File: config.mk
export PLATFORM = asap7
export DESIGN_NAME = inst_fetch_unit
export DESIGN_NICKNAME = d
export VERILOG_FILES = /design/src/rtl/inst_fetch_unit.sv
export SDC_FILE = /design/constraint.sdc
export NUM_CORES = 1
export LEC_CHECK = 0
export ABC_AREA = 1
export BUFFER_PORTS_ARGS = -buffer_cell BUFx2_ASAP7_75t_R
export CAP_MARGIN = 0
export CELL_PAD_IN_SITES_DETAIL_PLACEMENT = 2
export CELL_PAD_IN_SITES_GLOBAL_PLACEMENT = 2
export CORE_ASPECT_RATIO = 0.75
export CORE_MARGIN = 1
export CORE_UTILIZATION = 39
export CORNER = WC
export CTS_CLUSTER_DIAMETER = 15
export DETAILED_ROUTE_END_ITERATION = 8
export GPL_ROUTABILITY_DRIVEN = 0
export PLACE_DENSITY_LB_ADDON = 0.1
export SYNTH_ARGS = -nofsm -noshare
export SYNTH_HDL_FRONTEND = slang
export SYNTH_SLANG_ARGS = --single-unit
File: constraint.sdc
# times in ps, capacitances in fF
create_clock -name Clk -period 1020 [get_ports Clk]
set_input_delay 0 -clock Clk [delete_from_list [all_inputs] [get_ports Clk]]
set_output_delay 0 -clock Clk [all_outputs]
set_load 5 [all_outputs]
File: src/rtl/inst_fetch_unit.sv
// ============================================================================
// inst_fetch_unit
// ----------------------------------------------------------------------------
// Instruction-side producer for the single-cycle MIPS control path. It keeps
// the PC and fetches one word per step from instruction memory over a
// req/ack handshake. The fetched word is held and shown to the decoder as
// Inst/Op/Func. When the core retires the held word (Adv), the decoder's
// Pcsrc selects the next PC (PC+4, branch or jump) and the next fetch starts.
//
// Parameters:
//   RESET_PC    - PC after reset (bits [1:0] forced to 00)
//   TIMEOUT_CYC - fetch watchdog limit in cycles (only with IFU_TIMEOUT_EN)
//
// Optional feature macro: IFU_TIMEOUT_EN
//   defined   - a fetch that goes unanswered for TIMEOUT_CYC cycles is
//               replaced by a NOP and the sticky Fault flag is set
//   undefined - FETCH waits indefinitely; Fault is constant 0
//
// Ports:
//   Clk         in   1   clock, rising edge
//   Clrn        in   1   asynchronous active-low reset
//   Pcsrc       in   2   next-PC select: 00/11 PC+4, 01 branch, 10 jump
//   Imm         in   32  sign-extended immediate (branch offset in words)
//   Adv         in   1   core retired the held instruction
//   Imem_req    out  1   fetch request (registered)
//   Imem_addr   out  32  fetch address (registered, word aligned)
//   Imem_ack    in   1   memory returns Imem_rdata this cycle
//   Imem_rdata  in   32  instruction word
//   Inst        out  32  held instruction
//   Op          out  6   Inst[31:26]
//   Func        out  6   Inst[5:0]
//   Inst_valid  out  1   Inst holds a fetched, unretired word
//   Pc          out  32  address of the held / in-flight instruction
//   Fault       out  1   sticky fetch timeout flag
// ============================================================================
module inst_fetch_unit #(
    parameter logic [31:0] RESET_PC    = 32'h0000_0000,
    parameter int          TIMEOUT_CYC = 16
) (
    input  logic        Clk,
    input  logic        Clrn,
    input  logic [1:0]  Pcsrc,
    input  logic [31:0] Imm,
    input  logic        Adv,
    output logic        Imem_req,
    output logic [31:0] Imem_addr,
    input  logic        Imem_ack,
    input  logic [31:0] Imem_rdata,
    output logic [31:0] Inst,
    output logic [5:0]  Op,
    output logic [5:0]  Func,
    output logic        Inst_valid,
    output logic [31:0] Pc,
    output logic        Fault
);

    localparam logic [31:0] ResetPcAligned = {RESET_PC[31:2], 2'b00};

    typedef enum logic [1:0] {
        IDLE  = 2'd0,
        FETCH = 2'd1,
        HOLD  = 2'd2
    } fetchState_t;

    fetchState_t state_q;
    logic [31:0] pc_q;
    logic [31:0] imemAddr_q;
    logic        imemReq_q;
    logic [31:0] inst_q;
    logic        instValid_q;
    logic [31:0] pc_d;
    logic [31:0] pcPlus4;

`ifdef IFU_TIMEOUT_EN
    localparam int CntW = $clog2(TIMEOUT_CYC + 1);
    logic [CntW-1:0] timeoutCnt_q;
    logic            fault_q;
`endif

    // Only the low 30 immediate bits survive the word-offset shift, and the
    // watchdog limit is unused when the timeout feature is compiled out.
    logic unusedBits;
    assign unusedBits = ^{Imm[31:30], 32'(TIMEOUT_CYC)};

    // Next PC from the decoder's selection. The jump form keeps the 256 MB
    // region of PC+4 and replaces the rest with the held instruction's
    // 26-bit target; everything wraps modulo 2^32.
    always_comb begin
        pcPlus4 = pc_q + 32'd4;
        pc_d    = pcPlus4;
        case (Pcsrc)
            2'b01:   pc_d = pcPlus4 + {Imm[29:0], 2'b00};
            2'b10:   pc_d = {pcPlus4[31:28], inst_q[25:0], 2'b00};
            default: pc_d = pcPlus4;
        endcase
    end

    // Fetch sequencer: IDLE issues the very first request after reset,
    // FETCH holds req/addr stable until the ack, HOLD keeps the word valid
    // until the core retires it. Adv outside HOLD and ack outside FETCH are
    // simply not looked at; in HOLD an ack alongside Adv is ignored.
    always_ff @(posedge Clk or negedge Clrn) begin
        if (!Clrn) begin
            state_q      <= IDLE;
            pc_q         <= ResetPcAligned;
            imemAddr_q   <= ResetPcAligned;
            imemReq_q    <= 1'b0;
            inst_q       <= 32'h0000_0000;
            instValid_q  <= 1'b0;
`ifdef IFU_TIMEOUT_EN
            timeoutCnt_q <= '0;
            fault_q      <= 1'b0;
`endif
        end else begin
            case (state_q)
                IDLE: begin
                    imemReq_q    <= 1'b1;
                    imemAddr_q   <= pc_q;
                    state_q      <= FETCH;
`ifdef IFU_TIMEOUT_EN
                    timeoutCnt_q <= '0;
`endif
                end
                FETCH: begin
                    if (Imem_ack) begin
                        inst_q      <= Imem_rdata;
                        instValid_q <= 1'b1;
                        imemReq_q   <= 1'b0;
                        state_q     <= HOLD;
                    end
`ifdef IFU_TIMEOUT_EN
                    // This edge ends the TIMEOUT_CYC-th unanswered cycle, so
                    // a NOP is substituted; an ack on this same edge wins.
                    else if (timeoutCnt_q == CntW'(TIMEOUT_CYC - 1)) begin
                        inst_q      <= 32'h0000_0000;
                        instValid_q <= 1'b1;
                        imemReq_q   <= 1'b0;
                        fault_q     <= 1'b1;
                        state_q     <= HOLD;
                    end else begin
                        timeoutCnt_q <= timeoutCnt_q + CntW'(1);
                    end
`endif
                end
                HOLD: begin
                    if (Adv) begin
                        pc_q         <= pc_d;
                        imemAddr_q   <= pc_d;
                        imemReq_q    <= 1'b1;
                        instValid_q  <= 1'b0;
                        state_q      <= FETCH;
`ifdef IFU_TIMEOUT_EN
                        timeoutCnt_q <= '0;
`endif
                    end
                end
                default: begin
                    state_q <= IDLE;
                end
            endcase
        end
    end

    assign Imem_req   = imemReq_q;
    assign Imem_addr  = imemAddr_q;
    assign Inst       = inst_q;
    assign Op         = inst_q[31:26];
    assign Func       = inst_q[5:0];
    assign Inst_valid = instValid_q;
    assign Pc         = pc_q;
`ifdef IFU_TIMEOUT_EN
    assign Fault      = fault_q;
`else
    assign Fault      = 1'b0;
`endif

endmodule

### Word-level counts from Yosys, hierarchy flattened

Cells that the tools add are included.

* flip-flop bits (word level): 100
* bits of input ports: 70

* multiplexer cells: 12
* add/sub/neg operators: 2
* reductions and logical operators: 10
* eq/ne operators: 6

Operators by type and width (count)
* 32-bit one-hot mux with 2 select lines: 2
* 32-bit by 3-bit adder with 32-bit output, second input constant: 1
* 32-bit adder: 1
* 32-bit two-way mux: 1
* 2-bit AND reduction: 4
* 2-bit one-hot mux with 3 select lines: 1
* 3-bit AND reduction: 2
* 2-bit by 1-bit equality test with 1-bit output, second input constant: 2
* 2-bit equality test, second input constant: 2
* 1-bit two-way mux: 4
* 2-bit two-way mux: 2
* 2-bit != test, second input constant: 2
* 2-bit nonzero test: 2
* 1-bit one-hot mux with 3 select lines: 1
* 3-bit nonzero test: 1
* 2-bit logical NOT: 1
* 1-bit one-hot mux with 2 select lines: 1

### Depth between registers and ports, before layout

Gate-level depths: netlist (run 1).

* word-level depth: 5
* depth in mapped cells: 21
* depth with buffers taken out: 20

### Least setup slack after synthesis (run 1)

Ideal clock, no wire load.

* path type: register to register
* start point: register pc_q[3] (netlist: Pc[3])
* end point: register imemAddr_q[31] (netlist: Imem_addr[31])
* data arrival time: 662.7 ps
* library setup time: 36.8 ps
* buffers on the path: 0
* setup slack: 320.5 ps
* period minus slack after synthesis: 699.5 ps
* stages on the path, launching flop included: 19
* cell sequence: DFFASRHQNx1 > NOR2x2 > NAND2x2 > NOR2x2 > NAND3x2 > NOR2x2 > XOR2x2 > NAND2x2 > NAND2x2 > NOR2x1 > INVx1 > NOR2x2 > INVx1 > OAI21x1 > NOR2x1 > AOI21x1 > OAI21x1 > AOI21x1 > OAI21x1

* word-level cells in the longest chain between the ends: 5

RTL lines
* start: declaration: RTL line 66 `logic [31:0] pc_q;`
* start signal: assignment: RTL line 105 `pc_q <= ResetPcAligned;`
* start signal: assignment: RTL line 147 `pc_q <= pc_d;`
* 32-bit by 3-bit adder with 32-bit output *: RTL line 89 `pcPlus4 = pc_q + 32'd4;`
* 32-bit adder: RTL line 92 `2'b01: pc_d = pcPlus4 + {Imm[29:0], 2'b00};`
* 32-bit one-hot mux with 2 select lines *: RTL line 91 `case (Pcsrc)`
* 32-bit two-way mux *: RTL line 146 `if (Adv) begin`
* 32-bit one-hot mux with 2 select lines *: RTL line 115 `case (state_q)`
* end signal: assignment: RTL line 106 `imemAddr_q <= ResetPcAligned;`
* end signal: assignment: RTL line 118 `imemAddr_q <= pc_q;`
* end signal: assignment: RTL line 148 `imemAddr_q <= pc_d;`
* end: declaration: RTL line 67 `logic [31:0] imemAddr_q;`

Mark *: on every way between the ends. The rest lies on a longest branch, timed or not. The select of a mux whose other input is x is not followed.
A chain may end at the register's enable or synchronous reset.

### Final worst setup path (run 1)

* start point: register pc_q[2] (netlist: Pc[2])
* end point: register imemAddr_q[31] (netlist: Imem_addr[31])

The elaborated chain is that of the path after synthesis.

==> out/metrics.cfg, run 1 <==
[worst_setup_path]
start_kind=register
worstPathArrival_ps=913
cp.required_ps=1097
crit_fanout=7
reg2reg_slack_ps=184
slowest_delay_ps=143
r2r_end=Imem_addr[31]
r2r.worst_path.cells=19
r2r_start=Pc[2]
end_kind=register
crit_top_cell=NOR2x1
cp-startpoint=Pc[2]
worstPathCellList=NOR2x2 > NAND2x2 > NOR2x2 > NAND2x2 > NOR2x1 > INVx1 > NAND3x1 > NAND2x1 > NOR2x1 > NAND2x1 > OAI21x1 > INVx1 > NOR2x1 > NOR2x1 > AOI21x1 > OAI21x1 > AOI21x1 > BUFx2 > OAI21x1
cpLargestDelayFamily=simple AND/OR/NAND/NOR gates
critPathKind=register to register
critPathSlowestCell=DFFASRHQNx1
path_buf_inv=3

[die]
core-area_um2=321
pin_count=181
start_util_pct=39.8
rows=57
die_area_um2=405
die_w_um=22.9
die_h_um=17.7

[grt]
grt_max_degree=67
grt_usage_pct=11.8
grt_pass1_vias=10400
grt_pass1_wl_mm=5.97
overflow=0

[synth]
yosys-top-cells-area=DFFASRHQNx1 (30%), AO21x1 (8.5%), NOR2x1 (8.0%), NAND2x1 (6.6%), INVx1 (6.2%)
yosys.area.top_type_share_pct=29.7
synth_area_um2=128
synth_largest_area_cell=DFFASRHQNx1
ys_types=41
yosysWarnings=1
yosysSeqAreaShare_pct=29.7
synthCells=1065
ys_ff_latch=100
avgSynthCellArea_um2=0.120

[place]
dp_cells=1404
dp_hpwl_mm=2.97
place_area_um2=145
port_buffers=177

[drt]
drc_errors=0
dr.pass1.iters=4
vias=10700
drtIter0Drc=256
vias_per_cell=6.96
antenna_left=0
post_drt_wl_per_cell_um=2.56
routed_wl_mm=3.94

[cts]
cts-htree-levels=3
cts_inserted_buffers=9
path_clk_slew_ps=50
cts_root_buffer=BUFx4
cts_buffer_depth=2
cts_tree=done
clock_latency_ps=104
cts.sinks=100

[run]
max_cap_violations=0

[timing]
min_period_over_period_pct=82.0
tns_ps=0
hold_viol_final=0
skew_ps=8.67
drv_slew=0
worst_slew_pin_slew_ps=261
maxSlewHeadroom_pct=18.4
report.final.setup_viol=0
fin_crit_ps=836
holdWs_ps=10.1
fmax_ghz=1.20
rsz0062_at_grt=no

[cells_and_area]
utilization_pct=48.3
diodes=0
syn_to_final_growth_pct=21.2
instances_no_fill=1538
nets=1492
final_layout_size_suffix_gt1_share_pct=33.6
final_area_um2=155

[run_status]
outcome=completed

[pwr]
p_leak_uw=1.48
ir_drop_v=0.00163
powerDensity_mw_per_mm2=5530

[worst_hold_path]
holdCritPathClass=input port to register
hold-path-endpoint=Pc[3]
holdCritStartpoint=Imm[1]
hold_depth=5

[layout make-up]
| cell class | count | area [um^2] |
|---|---|---|
| tie | 101 | 4.42 |
| timing repair buffer | 304 | 22.3 |
| sequential | 100 | 37.9 |
| clock buffer | 9 | 0.919 |
| tap | 114 | 3.32 |
| fill | 2379 | 166 |
| inverter | 189 | 8.46 |
| clock inverter | 6 | 0.700 |
| multi-input combinational | 715 | 76.9 |
[Yosys cell counts]
cell	number
OR3x1	5
OR4x1	1
BUFx3	6
AOI21x1	53
BUFx2	52
AO21x2	2
AO32x1	12
OR2x2	6
NAND3x1	14
AOI22x1	2
XOR2x2	36
AND3x4	1
AOI211x1	2
NAND2x1	96
NOR2x2	15
NOR3x1	4
OA21x2	20
XOR2x1	3
INVx3	1
XNOR2x2	5
BUFx6f	1
INVx1	180
OAI21x1	62
DFFASRHQNx1	100
TIELOx1	1
AND2x2	28
FAx1	2
NAND3x2	4
NOR2x1	117
OA211x2	2
TIEHIx1	1
MAJx2	2
OAI22x1	15
XNOR2x1	2
AND2x4	2
INVx2	8
AO22x1	15
AO21x1	124
AND3x1	39
NAND2x2	23
OA22x2	1
[per-stage QoR]
step                setup slack, ps  total power [uW]
finish                          184               857
global route                    141               893
CTS                             185               856
detailed placement              212               790
global placement                222               782
floorplan                       320               679
[sequential cells by signal, summed over array words and instances, names as in the netlist]
register    cells
state_q         2
Inst_valid      1
Imem_req        1
Inst           32
Imem_addr      32
Pc             32
[how the worst max path moves through the flow]
stage,endpoint,cells past startpoint
2_1_floorplan,Imem_addr[31],18
6_report,Imem_addr[31],19
3_5_place_dp,Imem_addr[23],17
5_1_grt,Imem_addr[31],19
3_3_place_gp,Imem_addr[23],16
4_1_cts,Imem_addr[31],19
[layout by cell type (no fill, tap or decap), drive strengths merged, types with 2 or more instances in the layout]
cell / count
OAI21: 62
OR2: 6
AND2: 30
OR3: 5
OA211: 2
DFFASRHQN: 100
AOI211: 2
AO21: 126
OAI22: 15
OA21: 20
INV: 195
MAJ: 2
NAND3: 18
BUF: 313
FA: 2
AOI22: 2
AOI21: 53
NOR3: 4
NAND2: 119
XOR2: 39
NOR2: 132
AO32: 12
TIEHI: 100
AND3: 40
XNOR2: 7
AO22: 15
[per-layer routing]
layer  vias up  wire [um]  share of wire [%]  track usage, %
M7           -          0                  0               0
M6           0          0                  0               0
M5           0        139                3.5            2.97
M4         127        323                8.2            3.41
M3         541       1750                 44            21.5
M2        6057       1730                 44            30.1
M1        3986          -                  -               -
[kinds of logic after synthesis]
group	count (synthesis)	share of synthesized area [%]
adders and majority gates	4	0.525
and+or+nand+nor	355	27.9
other	2	0.0685
AOI/OAI and AO/OA	310	25.9
DFF	100	29.7
xor gates and xnor gates	46	5.83
buffers and inverters	248	10.1
[worst register-to-register path: cells and delay by family, from the launching register on]
family / cells / stage delay, ps
DFF: 1 / 143
and+or+nand+nor: 11 / 455
AOI/OAI and AO/OA: 5 / 121
buffers and inverters: 3 / 91
[where the power goes]
part	total (uW)	internal, uW	switching [uW]
sequential	195	151	43.8
clock	52.3	16.3	36.0
combinational	610	236	373
total	857	403	452
[timing repair]
action	in CTS	in global routing
setup buffers	0	0
endpoints found under the hold margin	74	0
gates resized for setup	0	0
hold buffers	119	0
No activity file was read; power rests on OpenSTA's default activity.
==> inputs of run 2 (changes only) <==
--- a/config.mk
+++ b/config.mk
@@ -12,7 +12,7 @@
 export CELL_PAD_IN_SITES_GLOBAL_PLACEMENT = 2
 export CORE_ASPECT_RATIO = 0.75
 export CORE_MARGIN = 1
-export CORE_UTILIZATION = 39
+export CORE_UTILIZATION = 36
 export CORNER = WC
 export CTS_CLUSTER_DIAMETER = 15
 export DETAILED_ROUTE_END_ITERATION = 8
==> constraint.sdc (replaced) <==
# times in ps, capacitances in fF
create_clock -name Clk -period 860 [get_ports Clk]
set_input_delay 0 -clock Clk [delete_from_list [all_inputs] [get_ports Clk]]
set_output_delay 0 -clock Clk [all_outputs]
set_load 5 [all_outputs]
==> run 2 against run 1 <==
- sequential power increased by 18%
- flip-flop and latch count unchanged
- hold slack gained 3.8 ps
- setup slack worse by 130 ps
- clock-buffer cell count rose by 1
- critical path depth down 3
- cell count shrank 2.3%
- first-iteration DRC count down 43%
- final area decreased by 1.1%
- fmax is 4.2% higher
- clock skew decreased by 1.3 ps
==> out/metrics.cfg, run 2 (synthesis results as in run 1) <==
[drt]
highest_layer=M5
post_drt_wl_per_cell_um=2.54  ; -0.93%
drc_errors=0  ; unchanged
dr.pass1.iters=4  ; unchanged
m3_wirelength_mm=1.62  ; -7.3%
routed_wl_mm=3.81  ; -3.2%
antenna_left=0  ; unchanged
drtIter0Drc=146  ; -43%
vias_per_cell=7.03  ; +0.97%
vias=10600  ; -1.4%
m2_length_mm=1.78  ; +3.1%
wl_m4_um=287  ; -11%

[run]
max_cap_violations=0  ; unchanged

[timing]
min_period_over_period_pct=93.3  ; +11 points
skew_ps=7.33  ; -1.34 ps
hold_viol_final=0  ; unchanged
drv_slew=0  ; unchanged
fin_crit_ps=803  ; -33.8 ps
rsz0062_at_grt=no
holdWs_ps=14.0  ; +3.84 ps
fmax_ghz=1.25  ; +4.2%
tns_ps=0  ; unchanged
maxSlewHeadroom_pct=20.4  ; +2.0 points
report.final.setup_viol=0  ; unchanged
worst_slew_pin_slew_ps=255  ; -6.39 ps

[worst_setup_path]
end_kind=register
crit_fanout=7  ; unchanged
critPathKind=register to register
start_kind=register
critPathSlowestCell=DFFASRHQNx1
worstPathCellList=NOR2x1 > NAND2x1 > NOR2x1 > NAND3x2 > NAND2x1 > NAND3x1 > NAND2x1 > NOR2x1 > NAND2x1 > OAI21x1 > INVx1 > AND2x2 > AOI21x1 > AO21x1 > NOR2x1 > OAI22x1
cpLargestDelayFamily=simple AND/OR/NAND/NOR gates
reg2reg_slack_ps=57  ; -126 ps
r2r_end=Imem_addr[23]
r2r_start=Pc[15]
path_buf_inv=1  ; -2
cp.required_ps=910  ; -187 ps
slowest_delay_ps=142  ; about the same
r2r.worst_path.cells=16  ; -3
worstPathArrival_ps=852  ; -61 ps

[grt]
grt_pass1_vias=9954  ; -4.3%
grt_pass1_wl_mm=5.68  ; -4.8%
grt_usage_pct=10.6  ; -1.2 points
overflow=0  ; unchanged
grt_max_degree=62  ; -7.5%

[die]
rows=60  ; +5.3%
die_area_um2=435  ; +7.5%
core-area_um2=352  ; +9.6%
die_h_um=18.3  ; +3.6%
die_w_um=23.7  ; +3.7%
pin_count=181  ; unchanged
start_util_pct=36.3  ; -3.5 points

[cts]
cts_tree=done
cts.sinks=100  ; unchanged
cts_inserted_buffers=9  ; unchanged
cts-htree-levels=3  ; unchanged
cts_buffer_depth=2  ; unchanged
clock_latency_ps=84  ; -19 ps
cts_root_buffer=BUFx8
path_clk_slew_ps=32  ; -18 ps

[pwr]
p_leak_uw=1.43  ; -3.5%
power_uw=1020  ; +19%
ir_drop_v=0.00266  ; +63%
powerDensity_mw_per_mm2=6640  ; +20%

[cells_and_area]
final_common_cell=BUFx2
nets=1449  ; -2.9%
syn_to_final_growth_pct=19.9
final_layout_size_suffix_gt1_share_pct=31.6  ; -2.0 points
final_area_um2=153  ; -1.1%
diodes=0  ; unchanged
layout_common_cells=BUFx2 (256), INVx1 (177), AO21x1 (123), NOR2x1 (117)

[place]
dp_hpwl_mm=3.04  ; +2.3%
port_buffers=177  ; unchanged
place_area_um2=145  ; +0.24%

[run_status]
outcome=completed

[worst_hold_path]
holdCritPathClass=input port to register
hold-path-endpoint=Inst[22]
holdCritStartpoint=Imem_rdata[22]
hold_depth=5  ; unchanged

==> run 2: cell type report <==
cell class | instances | area, um^2
clock buffer | 10 | 1.65
inverter | 189 | 8.46
timing repair buffer | 261 | 19.3
tie | 101 | 4.42
sequential | 100 | 37.9
clock inverter | 6 | 1.08
fill | 2475 | 199
tap | 120 | 3.50
multi-input combinational | 715 | 76.9
==> run 2: worst max-delay path by stage <==
stage,start,end,slack (ps),cells past startpoint
finish,Pc[15],Imem_addr[23],57,16
global route,Pc[15],Imem_addr[23],28,16
CTS,Pc[15],Imem_addr[23],66,16
detailed placement,Pc[15],Imem_addr[23],72,16
global placement,Pc[3],Imem_addr[31],84,18
floorplan,Pc[3],Imem_addr[31],160,18
==> run 2: through the flow <==
stage          instances  setup slack, ps  util, %
2_1_floorplan       1164              160        -
3_3_place_gp        1412             84.2     41.2
3_5_place_dp        1412             71.5     41.2
4_1_cts             1501             66.2     43.5
5_1_grt             1502             27.8     43.5
6_report            1502             57.4     43.5
==> run 2: power breakdown <==
part	total [uW]	internal (uW)	switching (uW)
registers	230	179	50.2
clock network	77.7	33.1	44.5
logic	710	271	437
total	1020	483	532
==> run 2: worst register-to-register path: stages (launching register included) <==
cell	delay, ps
DFFASRHQNx1	142
NOR2x1	53
NAND2x1	49
NOR2x1	45
NAND3x2	42
NAND2x1	40
NAND3x1	54
NAND2x1	43
NOR2x1	39
NAND2x1	36
OAI21x1	35
INVx1	29
AND2x2	38
AOI21x1	16
AO21x1	52
NOR2x1	28
OAI22x1	27
==> run 2: repair_timing <==
item,in CTS,in global routing
endpoints found under the hold margin,96,1
hold buffers,73,1
endpoints found under the setup margin,0,0
setup buffers,0,0
==> run 2: metal layers <==
metal  track usage, %  vias up
M4               2.74      121
M6                  0        0
M7                  0        -
M5               2.47        0
M2               28.6     6022
M1                  -     3897
M3               18.5      522
==> inputs of run 3 (changes only) <==
--- a/config.mk
+++ b/config.mk
@@ -17,7 +17,7 @@
 export CTS_CLUSTER_DIAMETER = 15
 export DETAILED_ROUTE_END_ITERATION = 8
 export GPL_ROUTABILITY_DRIVEN = 0
-export PLACE_DENSITY_LB_ADDON = 0.1
+export PLACE_DENSITY = 0.78
 export SYNTH_ARGS = -nofsm -noshare
 export SYNTH_HDL_FRONTEND = slang
 export SYNTH_SLANG_ARGS = --single-unit
==> run 3 against run 2 <==
- sequential share of layout area is essentially flat
- final area grew 0.17%
- setup slack gained 9.9 ps
- hold slack lost 6.9 ps
- critical endpoint unchanged
- largest cell class unchanged
==> out/metrics.cfg, run 3 (synthesis results as in run 1) <==
[run_status]
outcome=completed

[grt]
grt_pass1_vias=9966  ; +0.12%
overflow=0  ; unchanged
grt_max_degree=67  ; +8.1%
grt_usage_pct=10.6  ; +0.041 points
grt_pass1_wl_mm=5.71  ; +0.49%

[cells_and_area]
nFillCells=2456  ; -0.77%
multiInputGateArea_um2=76.9  ; unchanged
final_layout_size_suffix_gt1_share_pct=32.0  ; +0.39 points
nets=1457  ; +0.55%
layout_common_cells=BUFx2 (265), INVx1 (177), AO21x1 (123), NOR2x1 (117)
diodes=0  ; unchanged
syn_to_final_growth_pct=20.1
final_common_cell=BUFx2
utilization_pct=43.6  ; +0.075 points
final-seq-area_um2=37.9  ; unchanged

[timing]
fmax_ghz=1.26  ; +1.3%
hold_viol_final=0  ; unchanged
rsz0062_at_grt=no
worst_slew_pin_slew_ps=262  ; +6.77 ps
tns_ps=0  ; unchanged
report.final.setup_viol=0  ; unchanged
skew_ps=6.00  ; -1.32 ps
setup_ws_ps=67.3  ; +9.95 ps
holdWs_ps=7.08  ; -6.91 ps
min_period_over_period_pct=92.2  ; -1.2 points
drv_slew=0  ; unchanged
fin_crit_ps=793  ; -9.95 ps
maxSlewHeadroom_pct=18.2  ; -2.1 points

[cts]
cts_hold_buf=80  ; +9.6%
cts-htree-levels=3  ; unchanged
cts.sinks=100  ; unchanged
cts_resized=0
cts_buffer_depth=2  ; unchanged
path_clk_slew_ps=30  ; -2 ps
post-cts-setup-buffers=0  ; unchanged
cts_tree=done
cts_root_buffer=BUFx8
cts_inserted_buffers=9  ; unchanged
clock_latency_ps=84  ; about the same

[drt]
drc_errors=0  ; unchanged
post_drt_wl_per_cell_um=2.52  ; -0.84%
dr.pass1.iters=5  ; +1
routed_wl_mm=3.80  ; -0.31%
antenna_left=0  ; unchanged
vias_per_cell=6.92  ; -1.5%
drtIter0Drc=189  ; +29%
vias=10500  ; -1.0%

[place]
port_buffers=177  ; unchanged
place_ws_ps=80.8  ; +9.25 ps
dp_hpwl_mm=2.96  ; -2.7%

[die]
core-area_um2=352  ; unchanged
rows=60  ; unchanged
start_util_pct=36.3  ; unchanged
die_area_um2=435  ; unchanged
pin_count=181  ; unchanged
die_w_um=23.7  ; unchanged
die_h_um=18.3  ; unchanged

[worst_setup_path]
worstPathCellList=NOR2x1 > NAND2x1 > NOR2x1 > NAND3x2 > NAND2x1 > NAND3x1 > NAND2x1 > NOR2x1 > NAND2x1 > OAI21x1 > INVx1 > AND2x2 > AOI21x1 > AO21x1 > NOR2x1 > OAI22x1
critPathSlowestCell=DFFASRHQNx1
worstPathArrival_ps=837  ; -15 ps
slowest_delay_ps=134  ; -8 ps
end_kind=register
cp.required_ps=905  ; -5 ps
crit_fanout=6  ; -1
critPathKind=register to register
start_kind=register

[pwr]
power_uw=1020  ; about the same
powerDensity_mw_per_mm2=6630  ; -0.17%
p_sw_share_pct=52.2  ; -0.16 points
comb_power_share_pct=70.2  ; +0.4 points
p_sw_uw=531  ; -0.31%
ir_drop_v=0.00232  ; -13%
seq_power_share_pct=22.4  ; -0.2 points
clock_power_share_pct=7.4  ; -0.2 points
p_leak_uw=1.44  ; +0.66%
p_int_uw=485  ; +0.35%

[run]
max_cap_violations=0  ; unchanged

[worst_hold_path]
holdCritPathClass=input port to async pin

[run 3: cell count changes in the layout (fill, tap and decap cells not counted), sizes merged]
cell and change:
BUF +8, CKINVDC -1, INV +1
[run 3: power groups by stage]
stage / Combinational [uW] / Clock [uW] / Sequential, uW
finish: 714 / 75.6 / 228
global placement: 700 / 0 / 228
detailed placement: 707 / 0 / 230
CTS: 716 / 77.4 / 227
global route: 750 / 80.5 / 231
floorplan: 595 / 0 / 209
[run 3: final timing paths]
path	start	endpoint	slack (ps)	cells past startpoint
max	Pc[14]	Imem_addr[23]	67	16
min	Clrn	Pc[10]	7	4
max reg2reg	Pc[14]	Imem_addr[23]	67	16
min reg2reg	Imem_addr[4]	Imem_addr[4]	83	1
max in group asynchronous	Clrn	Inst[15]	758	4
min in group Clk	Imem_rdata[4]	Inst[4]	14	5
[run 3: metal layers]
layer	up-vias	track usage (%)	wire, um
M1	3913	-	-
M2	5866	27.3	1690
M3	549	19.0	1670
M4	128	3.19	313
M5	0	2.87	134
M6	0	0	0
M7	-	0	0
[run 3: cell type report]
cell class                      instances  area share (%)
Multi-Input combinational cell        715            50.1
Clock buffer                           10            1.07
Tap cell                              120            2.28
Tie cell                              101            2.88
Inverter                              189            5.51
Clock inverter                          6           0.551
Timing Repair Buffer                  269            12.9
Sequential cell                       100            24.7
[run 3: per-stage QoR]
step	cells	instance area (um^2)
global placement	1414	145
global route	1510	153
detailed placement	1414	145
finish	1510	153
CTS	1510	153
floorplan	1164	132
[run 3: critical path, delay by kind of cell, from the launching register on]
family,cells,cell delay [ps]
buffers and inverters,1,29
AND/OR/NAND/NOR,11,454
flip-flops,1,134
AO/OA/AOI/OAI,4,129
